[src/rtl/fme_sad_if.sv]
// Row-SAD input stream and best-candidate result bus of the fractional ME selector.
// The slave side is the selector; the master side is the upstream SAD stage / consumer.
interface fme_sad_if #(
    parameter int ACC_W = 16
);
    logic             in_valid;
    logic             in_ready;
    logic             in_first;
    logic [59:0]      sad_UH;
    logic [59:0]      sad_UQ;
    logic [59:0]      sad_M;
    logic [59:0]      sad_LQ;
    logic [59:0]      sad_LH;
    logic             out_valid;
    logic [4:0]       best_idx;
    logic [ACC_W-1:0] best_sad;

    modport master (
        output in_valid, in_first, sad_UH, sad_UQ, sad_M, sad_LQ, sad_LH,
        input  in_ready, out_valid, best_idx, best_sad
    );

    modport slave (
        input  in_valid, in_first, sad_UH, sad_UQ, sad_M, sad_LQ, sad_LH,
        output in_ready, out_valid, best_idx, best_sad
    );
endinterface

[src/rtl/fme_sad_select.sv]
// Accumulates ROWS rows of 25 fractional SADs, then scans the totals and reports the minimum.
// Optional macro FME_CENTER_BIAS_EN: seed the scan with the centre candidate (12) so it wins ties.
module fme_sad_select #(
    parameter int ROWS  = 8,
    parameter int ACC_W = 16
) (
    input logic       clk,
    input logic       rst,
    fme_sad_if.slave  bus
);
    localparam int RCW = $clog2(ROWS + 1);
    localparam int SW  = ACC_W + 1;

    typedef enum logic {ACCUM, SELECT} state_t;

    state_t           state_q, state_d;
    logic [RCW-1:0]   row_cnt_q, row_cnt_d;
    logic [4:0]       scan_q, scan_d;
    logic [4:0]       run_idx_q, run_idx_d;
    logic [ACC_W-1:0] run_sad_q, run_sad_d;
    logic [4:0]       best_idx_q, best_idx_d;
    logic [ACC_W-1:0] best_sad_q, best_sad_d;
    logic             out_valid_q, out_valid_d;
    logic [ACC_W-1:0] acc_q [25];
    logic [ACC_W-1:0] acc_d [25];

    logic [299:0]     row_fields;
    logic             xfer;
    logic             clear_acc;
    logic [4:0]       cand;
    logic [ACC_W-1:0] cand_sad;
    logic             take;

    // Field k of the concatenation is candidate k = row*5 + col.
    assign row_fields = {bus.sad_LH, bus.sad_LQ, bus.sad_M, bus.sad_UQ, bus.sad_UH};
    assign xfer       = bus.in_valid && (state_q == ACCUM);
    assign clear_acc  = bus.in_first || (row_cnt_q == '0);

    generate
        for (genvar gi = 0; gi < 25; gi++) begin : g_acc
            logic [ACC_W-1:0] base;
            logic [ACC_W:0]   sum;
            assign base = clear_acc ? '0 : acc_q[gi];
            assign sum  = {1'b0, base} + SW'(row_fields[gi*12 +: 12]);
            assign acc_d[gi] = !xfer ? acc_q[gi]
                             : (sum[ACC_W] ? {ACC_W{1'b1}} : sum[ACC_W-1:0]);
        end
    endgenerate

    always_comb begin
        cand = scan_q;
`ifdef FME_CENTER_BIAS_EN
        // Step 0 seeds the centre, the rest walk 0..11, 13..24.
        if (scan_q == 5'd0) begin
            cand = 5'd12;
        end else if (scan_q <= 5'd12) begin
            cand = scan_q - 5'd1;
        end
`endif
    end

    assign cand_sad = acc_q[cand];
    assign take     = (scan_q == 5'd0) || (cand_sad < run_sad_q);

    always_comb begin
        state_d     = state_q;
        row_cnt_d   = row_cnt_q;
        scan_d      = scan_q;
        run_idx_d   = run_idx_q;
        run_sad_d   = run_sad_q;
        best_idx_d  = best_idx_q;
        best_sad_d  = best_sad_q;
        out_valid_d = 1'b0;
        case (state_q)
            ACCUM: begin
                if (xfer) begin
                    row_cnt_d = bus.in_first ? RCW'(1) : row_cnt_q + RCW'(1);
                    if (row_cnt_d == RCW'(ROWS)) begin
                        state_d = SELECT;
                        scan_d  = 5'd0;
                    end
                end
            end
            SELECT: begin
                if (take) begin
                    run_idx_d = cand;
                    run_sad_d = cand_sad;
                end
                if (scan_q == 5'd24) begin
                    out_valid_d = 1'b1;
                    best_idx_d  = run_idx_d;
                    best_sad_d  = run_sad_d;
                    row_cnt_d   = '0;
                    state_d     = ACCUM;
                end else begin
                    scan_d = scan_q + 5'd1;
                end
            end
            default: state_d = ACCUM;
        endcase
    end

    always_ff @(posedge clk) begin
        if (rst) begin
            state_q     <= ACCUM;
            row_cnt_q   <= '0;
            scan_q      <= '0;
            run_idx_q   <= '0;
            run_sad_q   <= '0;
            best_idx_q  <= '0;
            best_sad_q  <= '0;
            out_valid_q <= 1'b0;
            for (int i = 0; i < 25; i++) begin
                acc_q[i] <= '0;
            end
        end else begin
            state_q     <= state_d;
            row_cnt_q   <= row_cnt_d;
            scan_q      <= scan_d;
            run_idx_q   <= run_idx_d;
            run_sad_q   <= run_sad_d;
            best_idx_q  <= best_idx_d;
            best_sad_q  <= best_sad_d;
            out_valid_q <= out_valid_d;
            for (int i = 0; i < 25; i++) begin
                acc_q[i] <= acc_d[i];
            end
        end
    end

    assign bus.in_ready  = (state_q == ACCUM);
    assign bus.out_valid = out_valid_q;
    assign bus.best_idx  = best_idx_q;
    assign bus.best_sad  = best_sad_q;
endmodule

[src/flat_wrapper.sv]
// flat-port wrapper written by rule: the top's interface ports become plain ports
module fme_sad_select_flat 
#(
    parameter int ROWS  = 8,
    parameter int ACC_W = 16
)
  (clk, rst, bus_in_valid, bus_in_first, bus_sad_UH, bus_sad_UQ, bus_sad_M, bus_sad_LQ, bus_sad_LH, bus_in_ready, bus_out_valid, bus_best_idx, bus_best_sad);
  fme_sad_if #(.ACC_W(ACC_W)) bus_i ();
  input logic clk;
  input logic rst;
  input wire logic [$bits(bus_i.in_valid)-1:0] bus_in_valid;
  input wire logic [$bits(bus_i.in_first)-1:0] bus_in_first;
  input wire logic [$bits(bus_i.sad_UH)-1:0] bus_sad_UH;
  input wire logic [$bits(bus_i.sad_UQ)-1:0] bus_sad_UQ;
  input wire logic [$bits(bus_i.sad_M)-1:0] bus_sad_M;
  input wire logic [$bits(bus_i.sad_LQ)-1:0] bus_sad_LQ;
  input wire logic [$bits(bus_i.sad_LH)-1:0] bus_sad_LH;
  output wire logic [$bits(bus_i.in_ready)-1:0] bus_in_ready;
  output wire logic [$bits(bus_i.out_valid)-1:0] bus_out_valid;
  output wire logic [$bits(bus_i.best_idx)-1:0] bus_best_idx;
  output wire logic [$bits(bus_i.best_sad)-1:0] bus_best_sad;
  assign bus_i.in_valid = bus_in_valid;
  assign bus_i.in_first = bus_in_first;
  assign bus_i.sad_UH = bus_sad_UH;
  assign bus_i.sad_UQ = bus_sad_UQ;
  assign bus_i.sad_M = bus_sad_M;
  assign bus_i.sad_LQ = bus_sad_LQ;
  assign bus_i.sad_LH = bus_sad_LH;
  assign bus_in_ready = bus_i.in_ready;
  assign bus_out_valid = bus_i.out_valid;
  assign bus_best_idx = bus_i.best_idx;
  assign bus_best_sad = bus_i.best_sad;
  fme_sad_select #(.ROWS(ROWS), .ACC_W(ACC_W)) u_core (.clk(clk), .rst(rst), .bus(bus_i));
endmodule
[config.mk]
export PLATFORM = ihp-sg13g2
export DESIGN_NAME = fme_sad_select_flat
export DESIGN_NICKNAME = d
export VERILOG_FILES = /design/src/rtl/fme_sad_if.sv /design/src/rtl/fme_sad_select.sv /design/src/flat_wrapper.sv
export SDC_FILE = /design/constraint.sdc
export NUM_CORES = 2
export LEC_CHECK = 0
export BUFFER_PORTS_ARGS = -buffer_cell sg13g2_buf_4
export CAP_MARGIN = 20
export CORE_ASPECT_RATIO = 0.8
export CORE_UTILIZATION = 30
export DETAILED_ROUTE_END_ITERATION = 16
export GPL_TIMING_DRIVEN = 1
export PLACE_DENSITY = 0.42
export SETUP_SLACK_MARGIN = 0.15
export SLEW_MARGIN = 20
export SYNTH_ARGS = -nofsm -noshare
export SYNTH_HDL_FRONTEND = slang
export SYNTH_SLANG_ARGS = --single-unit
[constraint.sdc]
create_clock -name clk -period 2.25 [get_ports clk]
set_clock_uncertainty 0.05 [all_clocks]
set_input_delay 0 -clock clk [delete_from_list [all_inputs] [get_ports clk]]
set_output_delay 0 -clock clk [all_outputs]
set_load 0.01 [all_outputs]
==> results.txt <==
- TritonRoute pass-1 iters: 5
* Min setup slack post-route: -420 ps
* Maximum frequency from static timing analysis: between 300 and 400 MHz
- TritonCTS built the clock tree.
* Clock Sink Count: 458
* Top-area cell type share of the netlist area: between 20% and 30%
* Post-synth design cell area: 84100 µm²
* Critical register-to-register path endpoint: u_core.run_sad_q[14]
- Clock tree synthesis inserted a total of between 70 and 80 buffers.
- The share of total power dissipated in the clock network is between 30% and 40%.
- After legalization and detailed placement, the total HPWL measured 226000 µm.
- Post-detailed-route wirelength per cell: roughly 32 µm
- Simple-gate share of the synthesized area: between 20% and 30%
- Power density cells: between 200 and 250 nW/µm²
- Averaged over all synthesized cells, the footprint is between 10 and 15 µm².
- Dividing the final minimum period by the clock period gives 119%.
* Required time of the worst setup path: 2430 ps
* Antenna Diode Count: 0
- The checks that failed: max-fanout violations, negative setup slack.
* Arrival time worst endpoint: 2850 ps
* Worst-case setup slack after placement: -515 ps
- Worst Setup End Kind: flop
- Global routing used 10.9% of the available tracks across all layers.
- In this run, the combinational gates consume 19.8% of the power.
- Max-cap violations in this run came to 0.
* Type of the tightest min-delay check: in2reg
- Clock latency on the worst-skew pair, taken at its later pin, is 360 ps.
* Initial detailed-routing violation count: between 2000 and 3000
* Flop2flop setup slack: -420 ps
- After clock tree synthesis, the clock-pin slew on the worst setup and hold paths is roughly 30 ps.
- In this run the worst path has a maximum fanout of 5.
- Top-level I/O count: roughly 330
- Entering global routing, the biggest net connects 17 pins.
* Switching portion of total power: 24.2%
- Number of warnings reported in the yosys synthesis log: 8
- Wires add up to about 280000 µm.
- Initial antenna violation count: 1
* Post-synthesis cell count: 6714
* NetSw: just over 6 mW
- In this run the tool buffered the top-level ports with 326 buffer cells.
* Slew of the pin with the lowest slew margin: 533 ps
- Area fraction in compound gates after synthesis: a little under a quarter
- Peak per-stage delay on the critical path: about 190 ps
- Period minus WS final: roughly 2700 ps
- RSZ-0062 raised after global routing: true
- Registers are responsible for about 47% of the overall power.
* Critical Path Most Common Cell: sg13g2_buf_1
* Via density per instance: roughly 6
* Initial Utilization: just over 30%
- Max-fanout violation count: 1
- Inserted tap cell count: 0
- The slowest stage of the critical path belongs to the cell sg13g2_dfrbpq_2.
- The area growth from synthesis to layout is 31.9%.
- Run status: finished, violations left
- By startpoint and endpoint, the worst setup path is classified as reg2reg.
- Hold Fails Final Rpt: 0
- Worst r2r path cells: 28
- Lkg Pwr: about 11000 nW
* Crit path buf inv count: 22
- GPL Wtd Cong: roughly 0.50
- The worst hold path begins at bus_sad_UH[46].
- Share of the yosys chip area belonging to registers: between 20% and 30%
- The total overflow left after global routing is 0.
- Synthesis instantiated 39 different standard cells from the library.
- In this run the core area contains roughly 120 standard-cell rows.
- Overall power consumption after layout is estimated at approximately 25 mW.
- For this run, the leading register cell type out of synthesis is sg13g2_dfrbpq_1.
- Of the post-synthesis cell area, the part taken by muxes is between 5 and 6%.
- The die covers 319000 µm².
- The die is approximately 500 µm tall.
- Total vias in the final route: about 52000
- Total of endpoints with negative setup slack in the final report: approximately 310
- Final nets: 8935
- IR analysis of the VDD net gives a maximum drop of roughly 0.021 V.
- The kind of cell with the highest combined delay along the critical path is buffers and inverters.
- The number of global-route vias before repair was roughly 52000.
* Power Internal: roughly 19 mW
* Overall die width: around 630 µm
* Cell types with the largest area share after synthesis: sg13g2_dfrbpq_1 (27%), sg13g2_o21ai_1 (9.4%), sg13g2_buf_1 (6.3%), sg13g2_a21oi_1 (6.1%), sg13g2_nor2_1 (5.0%)
- The first global-routing pass estimated ~400000 µm of wire.
* Register bit total from synthesis: approximately 460
- End of the worst hold path: u_core.acc_q[3][12]
- Cells with a size suffix above 1 make up between 10 and 15% of the layout.
- Total DRC errors in the routed layout: 0
- Max_slew headroom: 78.8%
- Max Slew Vio Count: 0
- The detail route stage leaves a number of antenna-violating nets equal to 0.
* Element type at the critical path start: flop
* Worst Hold Depth: 7
- After Yosys synthesis, XOR and XNOR cells account for 5.18% of the synthesized area.
- The H-tree was split into 4 levels.
* Largest family of logic cells by synthesized area: simple AND/OR/NAND/NOR gates
- The root buffer cell chosen for the clock tree is sg13g2_buf_16.
- In this run the deepest clock path goes through 3 buffers.
- After floorplanning, the core was sized to cover between 200000 and 300000 µm².
* Most area-hungry cell type in the Yosys netlist: sg13g2_dfrbpq_1
==> cell type report <==
cell class	instances	area [µm²]
Tie cell	458	3320
Fill cell	18000	166000
Timing Repair Buffer	2460	28200
Sequential cell	458	22500
Inverter	354	1930
Clock buffer	82	3720
Multi-Input combinational cell	4824	51300
==> cell families after synthesis <==
logic type      count (synthesis)
simple gates                 2370
compound gates               1963
buf+inv                      1431
flops                         458
xor+xnor                      300
mux                           191
other cells                     1
==> power by group through the flow <==
| stage | clock, mW | combinational [mW] | sequential [mW] |
|---|---|---|---|
| detailed placement | 0 | 4.21 | 11.9 |
| global placement | 0 | 4.19 | 11.9 |
| global route | 8.83 | 5.47 | 11.9 |
| CTS | 8.48 | 4.82 | 11.8 |
| finish | 8.38 | 4.98 | 11.8 |
| floorplan | 0 | 2.95 | 11.6 |
==> repair_timing <==
action	in CTS	in global routing
gates resized for setup	314	205
hold buffers	310	0
endpoints found under the hold margin	340	0
setup endpoints to repair	438	444
pin swaps	299	258
setup buffers	198	108
==> flip-flops by register name, summed over array words and instances, names as in the netlist, named ones only <==
name	count
u_core.bus.out_valid	1
u_core.bus.best_idx	5
u_core.acc_q	400
u_core.cand	5
u_core.run_idx_q	5
u_core.bus.best_sad	16
u_core.run_sad_q	16
u_core.row_cnt_q	4
u_core.state_q	1
==> worst register-to-register path, delay by kind of cell (launching register included) <==
kind / cells / stage delay (ps)
buffers and inverters: 22 / 1670
AND/OR/NAND/NOR: 3 / 320
flip-flops: 1 / 190
AO/OA/AOI/OAI: 2 / 170
multiplexers: 1 / 160
==> through the flow <==
stage	hold slack [ps]	cells	area, µm²	util [%]	TNS, ps
floorplan	97.0	7171	88200	-	-566
global placement	175	7937	96000	34.6	-44670
detailed placement	173	7938	96000	34.6	-56270
CTS	18.9	8528	109000	39.2	-32710
global route	76.4	8636	111000	40.0	-104820
finish	131	8636	111000	40.0	-36430
==> synthesized netlist by cell type, types with 94 or more instances <==
master / number
sg13g2_a21oi_1: 566
sg13g2_buf_2: 172
sg13g2_or2_1: 121
sg13g2_nand4_1: 94
sg13g2_mux2_1: 119
sg13g2_nor3_1: 199
sg13g2_a221oi_1: 252
sg13g2_a22oi_1: 168
sg13g2_buf_4: 110
sg13g2_buf_1: 732
sg13g2_nand3_1: 273
sg13g2_o21ai_1: 870
sg13g2_a21o_1: 96
sg13g2_xnor2_1: 230
sg13g2_and2_1: 135
sg13g2_inv_1: 353
sg13g2_dfrbpq_1: 458
sg13g2_nor2_1: 581
sg13g2_nand2_1: 537
==> cells in the final DEF, fill, tap and decap left out, types with 124 or more instances in the layout <==
cell type,n
sg13g2_buf_2,225
sg13g2_a221oi_1,252
sg13g2_nand2_1,514
sg13g2_xnor2_1,230
sg13g2_dlygate4sd3_1,310
sg13g2_buf_4,374
sg13g2_tiehi,458
sg13g2_buf_16,135
sg13g2_dfrbpq_1,440
sg13g2_a21oi_2,124
sg13g2_buf_8,148
sg13g2_o21ai_1,870
sg13g2_buf_1,1350
sg13g2_nor2_1,558
sg13g2_inv_1,352
sg13g2_nor3_1,146
sg13g2_and2_1,127
sg13g2_a22oi_1,168
sg13g2_a21oi_1,453
sg13g2_nand3_1,273
==> how the worst max path moves through the flow <==
| stage | from | to | slack, ps | cells after the start |
|---|---|---|---|---|
| detailed placement | flop | u_core.bus.best_sad[5] | -510 | 20 |
| CTS | flop | u_core.run_sad_q[8] | -290 | 18 |
| floorplan | u_core.acc_q[16][1] | u_core.acc_q[16][10] | -50 | 19 |
| finish | flop | u_core.run_sad_q[14] | -420 | 28 |
| global placement | flop | u_core.bus.best_sad[4] | -340 | 14 |
| global route | flop | u_core.run_sad_q[14] | -580 | 28 |
==> routing by layer <==
metal / wire (µm) / vias up / share of wire [%] / track usage (%)
Metal1: - / 26800 / - / -
Metal2: 133000 / 24000 / 48 / 24.2
Metal3: 135000 / 1130 / 49 / 19.5
Metal4: 8000 / 20 / 2.9 / 0.145
Metal5: 155 / - / 0.056 / 0.00210
No activity file was read; power rests on OpenSTA's default activity.
